===== config.mk =====
export PLATFORM = asap7
export DESIGN_NAME = serial_pattern_tx
export DESIGN_NICKNAME = d
export VERILOG_FILES = /design/src/rtl/serial_pattern_tx.sv
export SDC_FILE = /design/constraint.sdc
export NUM_CORES = 1
export LEC_CHECK = 0
export ABC_AREA = 1
export ABC_CLOCK_PERIOD_IN_PS = 390
export BUFFER_PORTS_ARGS = -buffer_cell BUFx2_ASAP7_75t_R
export CAP_MARGIN = 10
export CORE_MARGIN = 1.5
export CORE_UTILIZATION = 45
export CORNER = WC
export CTS_CLUSTER_SIZE = 40
export DETAILED_ROUTE_END_ITERATION = 10
export GPL_ROUTABILITY_DRIVEN = 0
export GPL_TIMING_DRIVEN = 0
export HOLD_SLACK_MARGIN = 15.0
export PLACE_DENSITY = 0.67
export SLEW_MARGIN = 10
export SYNTH_ARGS = -nofsm -noshare
export SYNTH_HDL_FRONTEND = slang
export SYNTH_SLANG_ARGS = --single-unit

===== constraint.sdc =====
# times in ps, capacitances in fF
create_clock -name clk -period 390 [get_ports clk]
set_input_delay 0 -clock clk [delete_from_list [all_inputs] [get_ports clk]]
set_output_delay 0 -clock clk [all_outputs]
set_load 2 [all_outputs]

===== src/rtl/serial_pattern_tx.sv =====
// Serial pattern transmitter: captures a parallel pattern on start and shifts it out
// MSB-first, optionally repeating the frame with a one-cycle gap between repetitions.
module serial_pattern_tx #(
    parameter int WIDTH   = 8,
    parameter int NBITS_W = $clog2(WIDTH + 1)
) (
    input  logic               clk,
    input  logic               rst,
    input  logic               start,
    input  logic [WIDTH-1:0]   data,
    input  logic [NBITS_W-1:0] nbits,
    input  logic [3:0]         reps,
    output logic               out,
    output logic               valid,
    output logic               busy,
    output logic               done
);

    typedef enum logic [1:0] {S_IDLE, S_SHIFT, S_GAP, S_DONE} state_t;

    localparam logic [NBITS_W-1:0] L_WIDTH = NBITS_W'(WIDTH);
    localparam logic [NBITS_W-1:0] L_ONE   = NBITS_W'(1);

    state_t             r_state, w_state_nxt;
    logic [WIDTH-1:0]   r_shift, w_shift_nxt;
    logic [WIDTH-1:0]   r_data_sh, w_data_sh_nxt;
    logic [NBITS_W-1:0] r_cnt, w_cnt_nxt;
    logic [NBITS_W-1:0] r_n_sh, w_n_sh_nxt;
    logic [3:0]         r_reps, w_reps_nxt;
    logic [NBITS_W-1:0] w_n_clamp;
    logic [WIDTH-1:0]   w_data_align;
    logic               r_out, r_valid, r_busy, r_done;

    // Pattern is left-aligned so the bit on the wire is always r_shift[WIDTH-1].
    always_comb begin
        w_n_clamp     = (nbits > L_WIDTH) ? L_WIDTH : nbits;
        w_data_align  = data << (L_WIDTH - w_n_clamp);
        w_state_nxt   = r_state;
        w_shift_nxt   = r_shift;
        w_data_sh_nxt = r_data_sh;
        w_cnt_nxt     = r_cnt;
        w_n_sh_nxt    = r_n_sh;
        w_reps_nxt    = r_reps;
        case (r_state)
            S_IDLE: begin
                if (start) begin
                    w_data_sh_nxt = w_data_align;
                    w_shift_nxt   = w_data_align;
                    w_n_sh_nxt    = w_n_clamp;
                    w_cnt_nxt     = w_n_clamp;
                    w_reps_nxt    = reps;
                    w_state_nxt   = (w_n_clamp != '0) ? S_SHIFT : S_DONE;
                end
            end
            S_SHIFT: begin
                if (r_cnt == L_ONE) begin
                    if (r_reps != 4'd0) begin
                        w_reps_nxt  = r_reps - 4'd1;
                        w_state_nxt = S_GAP;
                    end else begin
                        w_state_nxt = S_DONE;
                    end
                end else begin
                    w_cnt_nxt   = r_cnt - L_ONE;
                    w_shift_nxt = r_shift << 1;
                end
            end
            S_GAP: begin
                w_shift_nxt = r_data_sh;
                w_cnt_nxt   = r_n_sh;
                w_state_nxt = S_SHIFT;
            end
            S_DONE:  w_state_nxt = S_IDLE;
            default: w_state_nxt = S_IDLE;
        endcase
    end

    // Outputs are registered from the next state so they line up with the state they describe.
    always_ff @(posedge clk) begin
        if (rst) begin
            r_state   <= S_IDLE;
            r_shift   <= '0;
            r_data_sh <= '0;
            r_cnt     <= '0;
            r_n_sh    <= '0;
            r_reps    <= '0;
            r_out     <= 1'b0;
            r_valid   <= 1'b0;
            r_busy    <= 1'b0;
            r_done    <= 1'b0;
        end else begin
            r_state   <= w_state_nxt;
            r_shift   <= w_shift_nxt;
            r_data_sh <= w_data_sh_nxt;
            r_cnt     <= w_cnt_nxt;
            r_n_sh    <= w_n_sh_nxt;
            r_reps    <= w_reps_nxt;
            r_out     <= (w_state_nxt == S_SHIFT) & w_shift_nxt[WIDTH-1];
            r_valid   <= (w_state_nxt == S_SHIFT);
            r_busy    <= (w_state_nxt != S_IDLE);
            r_done    <= (w_state_nxt == S_DONE);
        end
    end

    assign out   = r_out;
    assign valid = r_valid;
    assign busy  = r_busy;
    assign done  = r_done;

endmodule


===== asap7_excerpts/config.mk =====
# Excerpt of asap7/config.mk
# The design's config.mk overrides what is set with ?=.
export DONT_USE_CELLS          = *x1p*_ASAP7* *xp*_ASAP7*
export DONT_USE_CELLS          += SDF* ICG*
export IO_PLACER_H             ?= M4
export IO_PLACER_V             ?= M5
export PLACE_DENSITY ?= 0.60
export MIN_ROUTING_LAYER       ?= M2
export MIN_CLK_ROUTING_LAYER   ?= M4
export MAX_ROUTING_LAYER       ?= M7

===== asap7_excerpts/tech.lef =====
# Excerpt of asap7/lef/asap7_tech_1x_201209.lef
LAYER M1
  TYPE ROUTING ;
  DIRECTION VERTICAL ;
  PITCH 0.036 ;
  WIDTH 0.018 ;
END M1
LAYER M2
  TYPE ROUTING ;
  DIRECTION HORIZONTAL ;
  WIDTH 0.018 ;
  PITCH 0.045 0.036 ;
END M2
LAYER M3
  TYPE ROUTING ;
  DIRECTION VERTICAL ;
  PITCH 0.036 ;
  WIDTH 0.018 ;
END M3
LAYER M4
  TYPE ROUTING ;
  DIRECTION HORIZONTAL ;
  PITCH 0.048 ;
  WIDTH 0.024 ;
END M4
LAYER M5
  TYPE ROUTING ;
  DIRECTION VERTICAL ;
  PITCH 0.048 ;
  WIDTH 0.024 ;
END M5
LAYER M6
  TYPE ROUTING ;
  DIRECTION HORIZONTAL ;
  PITCH 0.064 ;
  WIDTH 0.032 ;
END M6
LAYER M7
  TYPE ROUTING ;
  DIRECTION VERTICAL ;
  PITCH 0.064 ;
  WIDTH 0.032 ;
  TYPE ROUTING ;
  DIRECTION VERTICAL ;
END M7
# Excerpt of asap7/lef/asap7sc7p5t_28_R_1x_220121a.lef
SITE asap7sc7p5t
  CLASS CORE ;
  SIZE 0.054 BY 0.270 ;
END asap7sc7p5t

===== asap7_excerpts/setRC.tcl =====
# Excerpt of asap7/setRC.tcl
# Resistance in kohm and capacitance in fF, per um of wire. Final timing uses extracted values instead.
set_layer_rc -layer M2 -resistance 4.62311E-02 -capacitance 1.84542E-01
set_layer_rc -layer M3 -resistance 3.63251E-02 -capacitance 1.53955E-01
set_layer_rc -layer M4 -resistance 2.03083E-02 -capacitance 1.89434E-01
set_layer_rc -layer M5 -resistance 1.93005E-02 -capacitance 1.71593E-01
set_layer_rc -layer M6 -resistance 1.18619E-02 -capacitance 1.76146E-01
set_layer_rc -layer M7 -resistance 1.25311E-02 -capacitance 1.47030E-01
set_wire_rc -signal -resistance 3.23151E-02 -capacitance 1.73323E-01
set_wire_rc -clock -resistance 5.13971E-02 -capacitance 1.44549E-01

===== asap7_excerpts/cells.lib =====
/* Excerpt of the cell library that the flow read, with its values unchanged. Cells: for some kinds
   of gate, the type with the most total area after synthesis (run 1). Some cells of the worst setup
   path after layout (run 1) are included. Some of that path's arcs have their delay table, with
   only the index points near the path's slews and loads. All files have the units and conditions of
   the first. Other cells, attributes and tables are omitted. */
/* asap7/lib/NLDM/asap7sc7p5t_AO_RVT_SS_nldm_211120.lib.gz */
library (asap7sc7p5t_AO_RVT_SS_nldm_211120) {
  delay_model : table_lookup;
  capacitive_load_unit (1,ff);
  leakage_power_unit : "1pW";
  time_unit : "1ps";
  voltage_unit : "1V";
  nom_temperature : 100;
  nom_voltage : 0.63;
  operating_conditions (PVT_0P63V_100C) {
    process : 1;
    temperature : 100;
    voltage : 0.63;
  }
  lu_table_template (delay_template_7x7_x1) {
    variable_1 : input_net_transition;
    variable_2 : total_output_net_capacitance;
  }
  cell (AOI21x1_ASAP7_75t_R) {
    area : 0.11664;
    leakage_power () {
      value : 1808.77;
    }
    pin (Y) {
      direction : output;
      function : "(!A1 * !B) + (!A2 * !B)";
      timing () {
        related_pin : "A2";
        timing_sense : negative_unate;
        timing_type : combinational;
        cell_rise (delay_template_7x7_x1) {
          index_1 ("10, 20");
          index_2 ("0.36, 0.72, 1.44");
          values ( \
            "13.9075, 16.2542, 20.8773", \
            "16.424, 18.8221, 23.4439" \
          );
        }
      }
    }
    pin (A1) {
      direction : input;
      capacitance : 1.02945;
    }
    pin (A2) {
      direction : input;
      capacitance : 0.885352;
    }
    pin (B) {
      direction : input;
      capacitance : 1.06635;
    }
  }
}
/* asap7/lib/NLDM/asap7sc7p5t_INVBUF_RVT_SS_nldm_220122.lib.gz */
library (asap7sc7p5t_INVBUF_RVT_SS_nldm_211120) {
  lu_table_template (delay_template_7x7_x1) {
    variable_1 : input_net_transition;
    variable_2 : total_output_net_capacitance;
  }
  cell (INVx1_ASAP7_75t_R) {
    area : 0.04374;
    leakage_power () {
      value : 707.158;
    }
    pin (Y) {
      direction : output;
      function : "!A";
    }
    pin (A) {
      direction : input;
      capacitance : 0.578766;
    }
  }
  cell (INVx3_ASAP7_75t_R) {
    area : 0.0729;
    pin (Y) {
      direction : output;
      function : "!A";
      timing () {
        related_pin : "A";
        timing_sense : negative_unate;
        timing_type : combinational;
        cell_fall (delay_template_7x7_x1) {
          index_1 ("20, 40");
          index_2 ("1.44, 2.88, 5.76");
          values ( \
            "11.2209, 14.3869, 19.3142", \
            "14.9617, 19.5175, 26.2252" \
          );
        }
      }
    }
    pin (A) {
      direction : input;
      capacitance : 1.64217;
    }
  }
}
/* asap7/lib/NLDM/asap7sc7p5t_SEQ_RVT_SS_nldm_220123.lib */
library (asap7sc7p5t_SEQ_RVT_SS_nldm_220123) {
  cell (DFFHQNx1_ASAP7_75t_R) {
    area : 0.2916;
    leakage_power () {
      value : 3148.24;
    }
    pin (QN) {
      direction : output;
      function : "IQN";
    }
    pin (CLK) {
      direction : input;
      capacitance : 0.446638;
    }
    pin (D) {
      direction : input;
      capacitance : 0.524726;
    }
    ff (IQN,IQNN) {
      clocked_on : "CLK";
      next_state : "!D";
    }
  }
}
/* asap7/lib/NLDM/asap7sc7p5t_SIMPLE_RVT_SS_nldm_211120.lib.gz */
library (asap7sc7p5t_SIMPLE_RVT_SS_nldm_211120) {
  lu_table_template (delay_template_7x7_x1) {
    variable_1 : input_net_transition;
    variable_2 : total_output_net_capacitance;
  }
  cell (NAND2x1_ASAP7_75t_R) {
    area : 0.08748;
    leakage_power () {
      value : 1019.9;
    }
    pin (Y) {
      direction : output;
      function : "(!A) + (!B)";
    }
    pin (A) {
      direction : input;
      capacitance : 0.924899;
    }
    pin (B) {
      direction : input;
      capacitance : 0.924444;
    }
  }
  cell (NAND2x2_ASAP7_75t_R) {
    area : 0.1458;
    pin (Y) {
      direction : output;
      function : "(!A) + (!B)";
      timing () {
        related_pin : "B";
        timing_sense : negative_unate;
        timing_type : combinational;
        cell_rise (delay_template_7x7_x1) {
          index_1 ("20, 40, 80");
          index_2 ("1.44, 2.88");
          values ( \
            "17.7064, 22.496", \
            "23.2688, 29.5775", \
            "31.0298, 39.5017" \
          );
        }
      }
    }
    pin (A) {
      direction : input;
      capacitance : 1.79122;
    }
    pin (B) {
      direction : input;
      capacitance : 1.91095;
    }
  }
  cell (NOR2x1_ASAP7_75t_R) {
    area : 0.08748;
    leakage_power () {
      value : 1352.53;
    }
    pin (Y) {
      direction : output;
      function : "(!A * !B)";
      timing () {
        related_pin : "B";
        timing_sense : negative_unate;
        timing_type : combinational;
        cell_fall (delay_template_7x7_x1) {
          index_1 ("20, 40, 80");
          index_2 ("1.44, 2.88");
          values ( \
            "19.281, 26.4083", \
            "25.8017, 33.9297", \
            "35.2207, 46.3748" \
          );
        }
      }
    }
    pin (A) {
      direction : input;
      capacitance : 0.940205;
    }
    pin (B) {
      direction : input;
      capacitance : 0.955654;
    }
  }
}

After elaboration in Yosys (flattened, before gate mapping) --
Cells that the tools add are included.
Operators by class: bitwise gates (word level) 1, multiply operators 0, magnitude comparators 1, mux-type cells 16, shifts and indexed selects 1, add/subtract/negate cells 3, div/mod/pow operators 0, equal/unequal tests 10, reductions and logical operators 9
Operator list (count):
- 4-bit 2-to-1 mux | 6
- 8-bit case mux with 3 select lines | 1
- 8-bit 2-to-1 mux | 2
- 4-bit case mux with 3 select lines | 1
- 2-bit != test (second input constant) | 4
- 2-bit case mux with 4 select lines | 1
- 4-bit case mux with 2 select lines | 1
- 4-bit nonzero test | 2
- 8-bit by 4-bit left shift with 8-bit output | 1
- 4-bit by 1-bit subtractor with 4-bit output (second input constant) | 2
- 2-bit == test (second input constant) | 3
- 2-bit 2-to-1 mux | 3
- 2-bit by 1-bit == test with 1-bit output (second input constant) | 2
- 4-bit by 1-bit == test with 1-bit output (second input constant) | 1
- 4-bit greater-than comparator (second input constant) | 1
- 4-bit AND reduction | 1
- 2-bit nonzero test | 2
- 4-bit subtractor (first input constant) | 1
- 3-bit AND reduction | 1
- 3-bit nonzero test | 1
- 2-bit zero test | 1
- 2-bit AND reduction | 1
- 1-bit AND | 1
- 1-bit 2-to-1 mux | 1
Storage, ports and cells: bits in registers 34, input bits 19, latch bits 0, RAM bits 0, logic and storage cells 52, ROM bits 0, memories 0, output and inout port bits 4

Depth between registers and ports, before layout --
Gate-level depths: netlist (run 1).
depth in word-level cells 8, gate-level depth with buffers 10, gate-level depth less buffers 9

Worst setup path before layout (run 1) --
No wires, ideal clock.
kind register to register, from register r_state[1], to register r_cnt[2], data required time 360.1 ps, buffers on the path 1, stages on the path, launching flop included 10, arrival 364.3 ps, period minus slack after synthesis 394.1 ps, library setup time 29.9 ps, setup slack -4.1 ps, path through DFFHQNx1 INVx2 NOR2x2 NAND2x2 INVx3 NOR3x2 INVx4 BUFx12f AO21x1 AOI21x1
Between the ends: longest elaborated chain between the ends 3, elaborated cells between the ends (all ways) 8, those cells by class 4 x eq/ne; 1 x mux; 3 x reduce/logical
RTL lines:
- start, declared | RTL line 24 | state_t r_state, w_state_nxt;
- start signal, assigned | RTL line 92 | r_state <= w_state_nxt;
- 2-bit by 1-bit == test with 1-bit output (tied with other cells) | RTL line 44 | case (r_state)
- 2-bit != test (no line) or 3-bit nonzero test (tied branches)
- 3-bit AND reduction (no line)
- end signal, assigned | RTL line 95 | r_cnt <= w_cnt_nxt;
- end, declared | RTL line 27 | logic [NBITS_W-1:0] r_cnt, w_cnt_nxt;
Several ways; a longest one is shown, not always the timed one. A chain may end at the register's enable or synchronous reset.

Final worst setup path (run 1) --
from register r_cnt[0], to register r_cnt[2]
Between the ends: longest elaborated chain between the ends 3, elaborated cells between the ends (all ways) 6, those cells by class 1 x add/sub; 2 x eq/ne; 2 x mux; 1 x reduce/logical
RTL lines (RTL line):
- 4-bit by 1-bit subtractor with 4-bit output or 4-bit by 1-bit == test with 1-bit output (tied branches) | 64, 56
- 4-bit 2-to-1 mux or 2-bit != test (tied branches)
- 4-bit case mux with 3 select lines or 3-bit AND reduction (tied branches)
Several ways; a longest one is shown, not always the timed one. The select of a mux whose other input is x is not followed.

Cells and area after synthesis (run 1), for the excerpt's cell types --
Cells by type:
- DFFHQNx1 | count 34, area of all instances 9.914 µm²
- AOI21x1 | count 27, area of all instances 3.149 µm²
- NOR2x1 | count 26, area of all instances 2.274 µm²
- NAND2x1 | count 21, area of all instances 1.837 µm²
- INVx1 | count 40, area of all instances 1.750 µm²
- NAND2x2 | count 5, area of all instances 0.729 µm²
- INVx3 | count 3, area of all instances 0.219 µm²
- other types (22) | count 111, area of all instances 12.101 µm²
- all cells | count 267, area of all instances 31.974 µm²

Cell delays on the worst setup path of the routed design (run 1) --
Loads are pin plus wire capacitance. Wire resistance can move a delay away from a plain table lookup.
Start of the path: kind register to register, launch clock arrival 77.8 ps
Arcs:
- DFFHQNx1 | pins CLK->QN, edges rise->rise, wire delay to the input 0.0 ps, input transition 51.0 ps, fanout 2, load 1.80 fF, arc delay 94.7 ps, output arrival 172.5 ps
- INVx2 | pins A->Y, edges rise->fall, wire delay to the input 0.2 ps, input transition 44.2 ps, fanout 2, load 1.57 fF, arc delay 18.2 ps, output arrival 190.9 ps
- NAND2x1 | pins B->Y, edges fall->rise, wire delay to the input 0.1 ps, input transition 18.6 ps, fanout 1, load 1.00 fF, arc delay 18.9 ps, output arrival 209.9 ps
- NOR2x1 | pins B->Y, edges rise->fall, wire delay to the input 0.1 ps, input transition 31.5 ps, fanout 2, load 2.73 fF, arc delay 29.8 ps, output arrival 239.7 ps
- NAND2x2 | pins B->Y, edges fall->rise, wire delay to the input 0.4 ps, input transition 37.7 ps, fanout 2, load 2.75 fF, arc delay 28.1 ps, output arrival 268.2 ps
- INVx3 | pins A->Y, edges rise->fall, wire delay to the input 0.2 ps, input transition 36.2 ps, fanout 3, load 4.16 fF, arc delay 21.2 ps, output arrival 289.5 ps
- NOR3x2 | pins C->Y, edges fall->rise, wire delay to the input 0.5 ps, input transition 23.6 ps, fanout 2, load 3.09 fF, arc delay 28.1 ps, output arrival 318.2 ps
- INVx4 | pins A->Y, edges rise->fall, wire delay to the input 0.3 ps, input transition 39.9 ps, fanout 9, load 8.86 fF, arc delay 26.9 ps, output arrival 345.4 ps
- BUFx12f | pins A->Y, edges fall->fall, wire delay to the input 1.4 ps, input transition 33.2 ps, fanout 10, load 10.86 fF, arc delay 35.9 ps, output arrival 382.7 ps
- AO21x1 | pins B->Y, edges fall->fall, wire delay to the input 2.2 ps, input transition 20.1 ps, fanout 1, load 0.93 fF, arc delay 36.2 ps, output arrival 421.2 ps
- AOI21x1 | pins A2->Y, edges fall->rise, wire delay to the input 0.1 ps, input transition 17.1 ps, fanout 1, load 0.59 fF, arc delay 17.2 ps, output arrival 438.5 ps
End of the path: arrival 438.5 ps, data required time 444.3 ps, setup slack 5.8 ps

==> impl_metrics.csv, run 1 <==
group,metric,value,unit
drt,drc,0,
timing,tightest_slew,102,ps
setup_path,r2r_start,"r_cnt[0]",
flow_run,drv_cap,0,
timing,period_needed,384,ps
timing,fin_crit_sh,0.985,
timing,slew_viol_final,0,
clock_tree,clk_pin_slew,51,ps
global_routing,grt_start_max_net_pins,11,
placement,port_buffers,20,
synth,synth_top_area_cell,"DFFHQNx1",
synth,synthFlopType,"DFFHQNx1",
timing,fmax,2.60,GHz
clock_tree,clock_sinks,34,
drt,avgRoutedWirePerCell,1.49,µm
pwr,leakage,421,nW
synth,yosysWarnings,1,
placement,dp_hpwl,427,µm
hold_path,holdPathStages,6,
pwr,finalPower,0.225,mW
synth,ys_types,29,
synth,syn-instance-count,267,
setup_path,critPathSlowestCell,"DFFHQNx1",
synth,netlist_area,32.0,µm²
synth,ys_top_cells_by_area,"DFFHQNx1 31%, AOI21x1 9.8%, NOR2x1 7.1%",
drt,first_pass_iters,4,
timing,setup_violations,0,
die,fp.dieH,11.4,µm
synth,syn_area_per_cell,0.120,µm²
timing,fin_skew,6.99,ps
final_layout,post-route-util,0.561,
setup_path,crit_arrival,439,ps
setup_path,path_class,"register to register",
setup_path,critPathMaxFanout,10,
drt,wl,569,µm
pwr,power.density,5910,mW/mm²
die,fp.dieW,11.4,µm
global_routing,grtUsageTotal,0.0551,
pwr,ir_drop,1.47,mV
global_routing,grt_pass1_wl,972,µm
die,boundaryPins,23,
setup_path,slowest_delay,95,ps
die,die-area,131,µm²
setup_path,r2r_end,"r_cnt[2]",
setup_path,cp_cell_sequence,"INVx2, NAND2x1, NOR2x1, NAND2x2, INVx3, NOR3x2, INVx4, BUFx12f, AO21x1, AOI21x1",
clock_tree,clockRootBuffer,"BUFx2",
hold_path,holdCritPathClass,"primary input to register",
final_layout,n_antenna_cell,0,
clock_tree,cts_tree,"built",
drt,vias,2312,
clock_tree,clockBufferDepth,2,
pwr,internal_power,0.150,mW
timing,slew_headroom,0.680,
clock_tree,insertion_delay,78,ps
setup_path,crit_required,444,ps
final_layout,drive_above_1_share,0.350,
pwr,clockPowerShare,0.217,
drt,postRouteAntennaNets,0,
global_routing,overflow,0,
pwr,p_comb_frac,0.352,
clock_tree,htreeDepth,2,
timing,grt_setup_unrepaired,"true",
setup_path,path_delay_family,"simple AND/OR/NAND/NOR gates",
setup_path,cp-start-kind,"register",
final_layout,syn_to_final_growth,19.0,%
setup_path,worst_setup_path_end_kind,"register",
synth,synth_nets,286,
setup_path,reg2regPathDepth,10,
clock_tree,numCtsBuffers,5,
synth,ys_ff_latch,34,
synth,synth-seq-area-share,0.310,
global_routing,grt_pass1_vias,2170,
die,rows,30,
pwr,p_sw_frac,0.333,
timing,hold_violations,0,
pwr,p_switching,0.0748,mW
hold_path,holdPathEnd,"r_data_sh[4]",
die,core_area,67.8,µm²
setup_path,r2r_slack,6,ps
synth,synth_top_area_frac,0.310,
drt,initialDrtViolationCount,34,
setup_path,path_buf_inv,4,
drt,vias_per_cell,6.04,
hold_path,hp-start,"data[0]",
run_status,status,"complete, no violations",
synth,async_flop_share,0,
die,start_util,0.472,
final_layout,nNetsFinal,341,
pwr,seqPwrFrac,0.432,
-- Yosys cell counts, types with 3 or more instances --
cell and number:
AO21x1 25, NAND2x2 5, XOR2x2 4, INVx3 3
OAI21x1 13, AOI21x1 27, NOR2x1 26, AND2x2 8
OA21x2 16, INVx2 4, NAND2x1 21, DFFHQNx1 34
OR3x1 6, AO22x1 7, AND3x1 6, INVx1 40
BUFx2 6
-- logic make-up after synthesis --
logic type	count (synthesis)	share of synthesized area
XOR/XNOR	4	0.0201
AND/OR/NAND/NOR	80	0.250
AO/OA/AOI/OAI	92	0.312
buffers and inverters	57	0.108
flip-flops	34	0.310
-- layout by cell type (no fill, tap or decap), types with 3 or more instances in the layout --
master / synthesis / routed
BUFx2: 6 / 55
INVx1: 40 / 39
DFFHQNx1: 34 / 34
AOI21x1: 27 / 27
NOR2x1: 26 / 26
AO21x1: 25 / 24
NAND2x1: 21 / 21
OA21x2: 16 / 16
OAI21x1: 13 / 13
AND2x2: 8 / 8
AO22x1: 7 / 7
OR3x1: 6 / 6
INVx2: 4 / 5
NAND2x2: 5 / 5
AND3x1: 6 / 5
BUFx3: 0 / 4
XOR2x2: 4 / 4
INVx3: 3 / 3
BUFx4f: 0 / 3
-- registers in the layout, indices dropped and copies added, names as in the netlist --
signal,flops
busy,1
done,1
out,1
r_cnt,4
r_data_sh,8
r_n_sh,4
r_reps,4
r_shift,8
r_state,2
valid,1
-- layout make-up --
type	instances	area (µm²)
multi-input cells	176	18.6
flip-flops and latches	34	9.91
inverters	49	2.49
plain buffers	8	1.01
repair buffers	48	3.51
fillers	381	29.8
well taps	60	1.75
clock buffers	8	0.714
-- worst reg2reg max path, delay by kind of cell (launching register included) --
| kind | cells | stage delay [ps] |
|---|---|---|
| AND/OR/NAND/NOR | 4 | 106 |
| buffers and inverters | 4 | 104 |
| flip-flops | 1 | 95 |
| AO/OA/AOI/OAI | 2 | 56 |
-- power groups by stage --
stage / Combinational (mW) / Sequential, mW / Clock [mW]
6_report: 0.0790 / 0.0971 / 0.0487
5_1_grt: 0.0832 / 0.0975 / 0.0514
4_1_cts: 0.0782 / 0.0971 / 0.0493
3_5_place_dp: 0.0718 / 0.102 / 0
3_3_place_gp: 0.0715 / 0.102 / 0
2_1_floorplan: 0.0621 / 0.101 / 0
-- worst max-delay path by stage --
| stage | start | end | slack (ps) | cells after the start |
|---|---|---|---|---|
| finish | r_cnt[0] | r_cnt[2] | 6 | 10 |
| global route | r_cnt[0] | r_cnt[2] | -7 | 10 |
| CTS | r_cnt[0] | r_cnt[2] | 0.1 | 10 |
| detailed placement | r_state[1] | r_cnt[2] | -39 | 9 |
| global placement | r_state[1] | r_cnt[2] | -40 | 9 |
| floorplan | r_state[1] | r_cnt[2] | 0.1 | 9 |
-- stage by stage --
stage	std cells	hold WS [ps]	TNS (ps)	instance area, µm²	worst slack [ps]
final	383	17.3	0	38.0	5.83
after global routing	383	17.2	-7.45	38.0	-7.45
after CTS	381	15.4	0	37.8	0.103
after detailed placement	347	41.3	-309	35.2	-38.8
after global placement	347	41.4	-327	35.2	-39.8
after floorplan	267	38.3	0	32.0	0.138
-- repair_timing --
action,CTS,global route
pin swaps,3,0
hold endpoints to repair,28,0
setup buffers,9,2
hold buffers,17,0
setup endpoints to repair,17,17
gates resized for setup,2,4
-- per-layer routing --
metal	track usage	vias to the layer above	wire length [µm]
M7	0	-	0
M6	0	0	0
M5	0.0154	0	10
M4	0.0170	8	35
M3	0.110	70	268
M2	0.125	1258	254
M1	-	976	-
(Power assumes the default switching activity.)
==> run 2: changes to the inputs <==
Settings changed: RECOVER_POWER set to 50, SLEW_MARGIN 10 to 20.
==> run 2 against run 1 <==
Net effect: setup slack improved by 0.88 ps; first-iteration DRC count grew 12%; sequential share of layout area barely moved; critical path depth unchanged; core utilization about the same; power hardly changed; sequential power about the same; critical path type unchanged; critical endpoint unchanged; largest power group unchanged; highest routed layer unchanged.
==> impl_metrics.csv, run 2 (synthesis results as in run 1) <==
group,metric,value,unit
run_status,status,"complete, no violations",
global_routing,grt_start_max_net_pins,11,
clock_tree,insertion_delay,77,ps
setup_path,crit_arrival,438,ps
clock_tree,clockRootBuffer,"BUFx2",
timing,slew_viol_final,0,
timing,hold_slack,17.2,ps
final_layout,largestRegisters,"r_data_sh x8, r_shift x8",
pwr,power.density,5910,mW/mm²
timing,setup_violations,0,
drt,first_pass_iters,4,
die,start_util,0.472,
clock_tree,clock_sinks,34,
pwr,ir_drop,1.46,mV
final_layout,fin_cells,383,
setup_path,critPathSlowestCell,"DFFHQNx1",
timing,hold_violations,0,
timing,fin_skew,6.64,ps
pwr,p_sw_frac,0.332,
final_layout,final_cell_mix,"56 x BUFx2, 39 x INVx1, 34 x DFFHQNx1",
drt,vias,2310,
die,fp.dieH,11.4,µm
global_routing,grt_pass1_wl,972,µm
placement,dp.cells,347,
pwr,internal_power,0.150,mW
drt,postRouteAntennaNets,0,
setup_path,worst_setup_path_end_kind,"register",
die,fp.dieW,11.4,µm
flow_run,drv_cap,0,
placement,dp_slack,-38.8,ps
timing,slew_headroom,0.680,
drt,avgRoutedWirePerCell,1.48,µm
die,core_area,67.8,µm²
drt,drc,0,
die,boundaryPins,23,
final_layout,syn_to_final_growth,18.9,%
pwr,p_switching,0.0747,mW
global_routing,grtUsageTotal,0.0551,
global_routing,overflow,0,
setup_path,reg2regPathDepth,10,
clock_tree,clk_pin_slew,51,ps
global_routing,grt_pass1_vias,2170,
drt,initialDrtViolationCount,38,
drt,wl,567,µm
clock_tree,numCtsBuffers,5,
die,die-area,131,µm²
timing,fmax,2.61,GHz
pwr,p_comb_frac,0.351,
placement,port_buffers,20,
timing,fin_ws,6.71,ps
setup_path,path_class,"register to register",
die,rows,30,
pwr,clockPowerShare,0.216,
timing,fin_crit_sh,0.983,
hold_path,holdCritPathClass,"primary input to register",
timing,period_needed,383,ps
final_layout,final_common_cell,"BUFx2",
hold_path,holdPathStages,6,
timing,tightest_slew,102,ps
final_layout,nNetsFinal,341,
pwr,seqPwrFrac,0.432,
setup_path,cp_cell_sequence,"INVx2, NAND2x1, NOR2x1, NAND2x2, INVx3, NOR3x2, INVx4, BUFx12f, AO21x1, AOI21x1",
clock_tree,htreeDepth,2,
setup_path,slowest_delay,95,ps
clock_tree,cts_tree,"built",
final_layout,n_fill_cell,382,
final_layout,drive_above_1_share,0.350,
final_layout,n_antenna_cell,0,
drt,vias_per_cell,6.03,
timing,grt_setup_unrepaired,"true",
placement,dp_hpwl,427,µm
setup_path,critPathMaxFanout,10,
setup_path,cp-start-kind,"register",
final_layout,post-route-util,0.561,
pwr,leakage,420,nW
clock_tree,clockBufferDepth,2,
setup_path,crit_required,444,ps
-- run 2: timing repair --
| action | in CTS | in global routing |
|---|---|---|
| cloned | 0 | 0 |
| resized for setup | 2 | 4 |
| setup endpoints to repair | 17 | 17 |
| pin swaps | 3 | 0 |
| endpoints found under the hold margin | 28 | 0 |
| hold buffers | 17 | 0 |
| setup buffers | 9 | 2 |
-- run 2: worst paths after layout --
| path | start | endpoint | slack [ps] |
|---|---|---|---|
| setup / recovery | r_cnt[0] | r_cnt[2] | 7 |
| setup reg to reg | r_cnt[0] | r_cnt[2] | 7 |
| hold reg to reg | r_n_sh[2] | r_n_sh[2] | 80 |
| hold / removal | data[0] | r_data_sh[4] | 17 |
-- run 2: power groups by stage --
stage	logic [mW]	registers (mW)	clock network [mW]
final	0.0789	0.0971	0.0486
after global routing	0.0831	0.0975	0.0514
after CTS	0.0782	0.0971	0.0493
after detailed placement	0.0718	0.102	0
after global placement	0.0715	0.102	0
after floorplan	0.0621	0.101	0
-- run 2: area by class of cell --
| cell class | instances | area (µm²) | area share |
|---|---|---|---|
| inverter | 49 | 2.49 | 0.0656 |
| tap | 60 | 1.75 | 0.0460 |
| sequential | 34 | 9.91 | 0.261 |
| clock buffer | 8 | 0.714 | 0.0188 |
| multi-input combinational | 176 | 18.6 | 0.490 |
| timing repair buffer | 48 | 3.51 | 0.0924 |
| buffer | 8 | 0.991 | 0.0261 |
-- run 2: metrics by stage --
step	TNS [ps]	power [mW]	instance area [µm²]
after global placement	-327	0.173	35.2
after detailed placement	-309	0.174	35.2
after CTS	0	0.225	37.8
final	0	0.225	38.0
after floorplan	0	0.163	32.0
after global routing	-20.9	0.232	38.0
-- run 2: routing by layer --
layer,global-route usage,up-vias,wire [µm]
M3,0.110,68,267
M7,0,-,0
M5,0.0154,0,10
M4,0.0170,8,35
M1,-,976,-
M6,0,0,0
M2,0.125,1258,254
-- run 2: worst max-delay path, delay by kind of cell (launching register included) --
kind,cells,cell delay [ps]
buf+inv,4,102
flops,1,95
compound gates,2,53
simple gates,4,104
==> run 3: changes to the inputs <==
Settings changed: REMOVE_ABC_BUFFERS set to 1.
==> run 3 against run 2 <==
Net effect: worst hold slack got worse by 0.16 ps; die area is the same; via count decreased by 2.8%; register-to-register slack improved by 4 ps; clock power is 4.9% higher; first-iteration DRC count is 18% higher; cell area decreased by 1.5%; setup slack gained 3.5 ps; sequential power hardly changed; count of clock-buffer cells in the layout unchanged; routed wire length shrank 2.5%; sequential share of layout area up 0.41 points; critical endpoint is now r_shift[7]; largest cell class unchanged; highest routed layer unchanged.
==> impl_metrics.csv, run 3 (synthesis results as in run 1) <==
group,metric,value,unit
run_status,status,"complete, no violations",
setup_path,crit_arrival,449,ps
timing,period_needed,380,ps
clock_tree,insertion_delay,78,ps
clock_tree,clock_sinks,34,
timing,fin_tns_setup,0,ps
drt,wl,553,µm
setup_path,reg2regPathDepth,8,
pwr,ir_drop,1.24,mV
timing,fin_crit_sh,0.974,
drt,drc,0,
placement,dp_slack,-73.3,ps
timing,slew_viol_final,0,
drt,first_pass_iters,3,
hold_path,hp-start,"data[6]",
timing,fin_skew,8.64,ps
setup_path,cp-start-kind,"register",
setup_path,worst_setup_path_end_kind,"register",
final_layout,n_antenna_cell,0,
drt,postRouteAntennaNets,0,
global_routing,grtUsageTotal,0.0517,
drt,vias_per_cell,5.97,
timing,slew_headroom,0.436,
placement,dp_hpwl,395,µm
timing,hold_violations,0,
timing,hold_slack,17.1,ps
die,fp.dieH,11.4,µm
setup_path,cp-endpoint,"r_shift[7]",
setup_path,crit_required,459,ps
clock_tree,clk_pin_slew,52,ps
final_layout,nNetsFinal,334,
die,boundaryPins,23,
pwr,power.density,6010,mW/mm²
final_layout,syn_to_final_growth,17.1,%
setup_path,r2r_slack,10,ps
pwr,leakage,408,nW
timing,fin_ws,10.2,ps
setup_path,r2r_start,"r_state[0]",
die,fp.dieW,11.4,µm
drt,initialDrtViolationCount,45,
global_routing,overflow,0,
timing,fmax,2.63,GHz
setup_path,crit_start,"r_state[0]",
die,start_util,0.472,
global_routing,grt_pass1_vias,2070,
final_layout,drive_above_1_share,0.342,
global_routing,grt_pass1_wl,917,µm
die,rows,30,
die,core_area,67.8,µm²
global_routing,grt_start_max_net_pins,24,
timing,setup_violations,0,
hold_path,holdCritPathClass,"primary input to register",
timing,tightest_slew,180,ps
placement,port_buffers,22,
flow_run,drv_cap,0,
setup_path,critPathMaxFanout,9,
pwr,finalPower,0.225,mW
clock_tree,clockRootBuffer,"BUFx2",
drt,vias,2245,
setup_path,r2r_end,"r_shift[7]",
final_layout,final_common_cell,"BUFx2",
clock_tree,cts_tree,"built",
drt,avgRoutedWirePerCell,1.47,µm
timing,grt_setup_unrepaired,"true",
clock_tree,clockBufferDepth,2,
clock_tree,htreeDepth,2,
setup_path,path_class,"register to register",
final_layout,final_cell_mix,"52 x BUFx2, 38 x INVx1, 34 x DFFHQNx1",
die,die-area,131,µm²
clock_tree,numCtsBuffers,5,
final_layout,largestRegisters,"r_data_sh x8, r_shift x8",
run 3: worst min-delay path by stage:
stage / endpoint / slack [ps] / cells past startpoint
global placement: r_reps[3] / 72 / 3
detailed placement: r_reps[0] / 73 / 3
CTS: r_n_sh[2] / 16 / 4
global route: r_shift[6] / 18 / 7
finish: r_data_sh[6] / 17 / 7
floorplan: r_cnt[2] / -9 / 1
run 3: final cells by class:
class / count / area, µm²
fill: 390 / 30.4
multi-input combinational: 176 / 18.8
sequential: 34 / 9.91
timing repair buffer: 48 / 3.59
inverter: 49 / 2.55
tap: 60 / 1.75
clock buffer: 8 / 0.758
timing repair inverter: 1 / 0.0729
run 3: per-layer routing:
layer	vias to the layer above	global-route usage	wire, µm
M2	1201	0.117	235
M5	0	0.0157	11
M6	0	0	0
M4	10	0.0188	41
M3	72	0.0999	264
M7	-	0	0
M1	962	-	-
run 3: through the flow:
stage | cell area, µm² | cells | utilization
final | 37.4 | 376 | 0.552
after floorplan | 31.0 | 259 | -
after detailed placement | 34.4 | 341 | 0.507
after global placement | 34.4 | 341 | 0.507
after CTS | 36.8 | 370 | 0.542
after global routing | 37.4 | 376 | 0.552
run 3: repair_timing:
action | CTS | global route
pin swaps | 1 | 1
setup buffers | 7 | 4
hold buffers | 14 | 1
resized for setup | 3 | 7
endpoints found under the hold margin | 19 | 1
cloned | 0 | 1
endpoints found under the setup margin | 29 | 16
run 3: critical path: stages (launching register included):
cell and delay [ps]:
DFFHQNx1 105, BUFx6f 39, NOR2x2 21, INVx2 38, NOR2x1 53, AOI21x1 31, OAI21x1 23, AOI21x1 34
NOR3x1 24
run 3: report_power, final:
group / switching, mW / total, mW / internal, mW / leakage (nW)
clock network: 0.0268 / 0.0510 / 0.0242 / 11.8
registers: 0.00463 / 0.0972 / 0.0925 / 92.9
logic: 0.0424 / 0.0768 / 0.0341 / 303
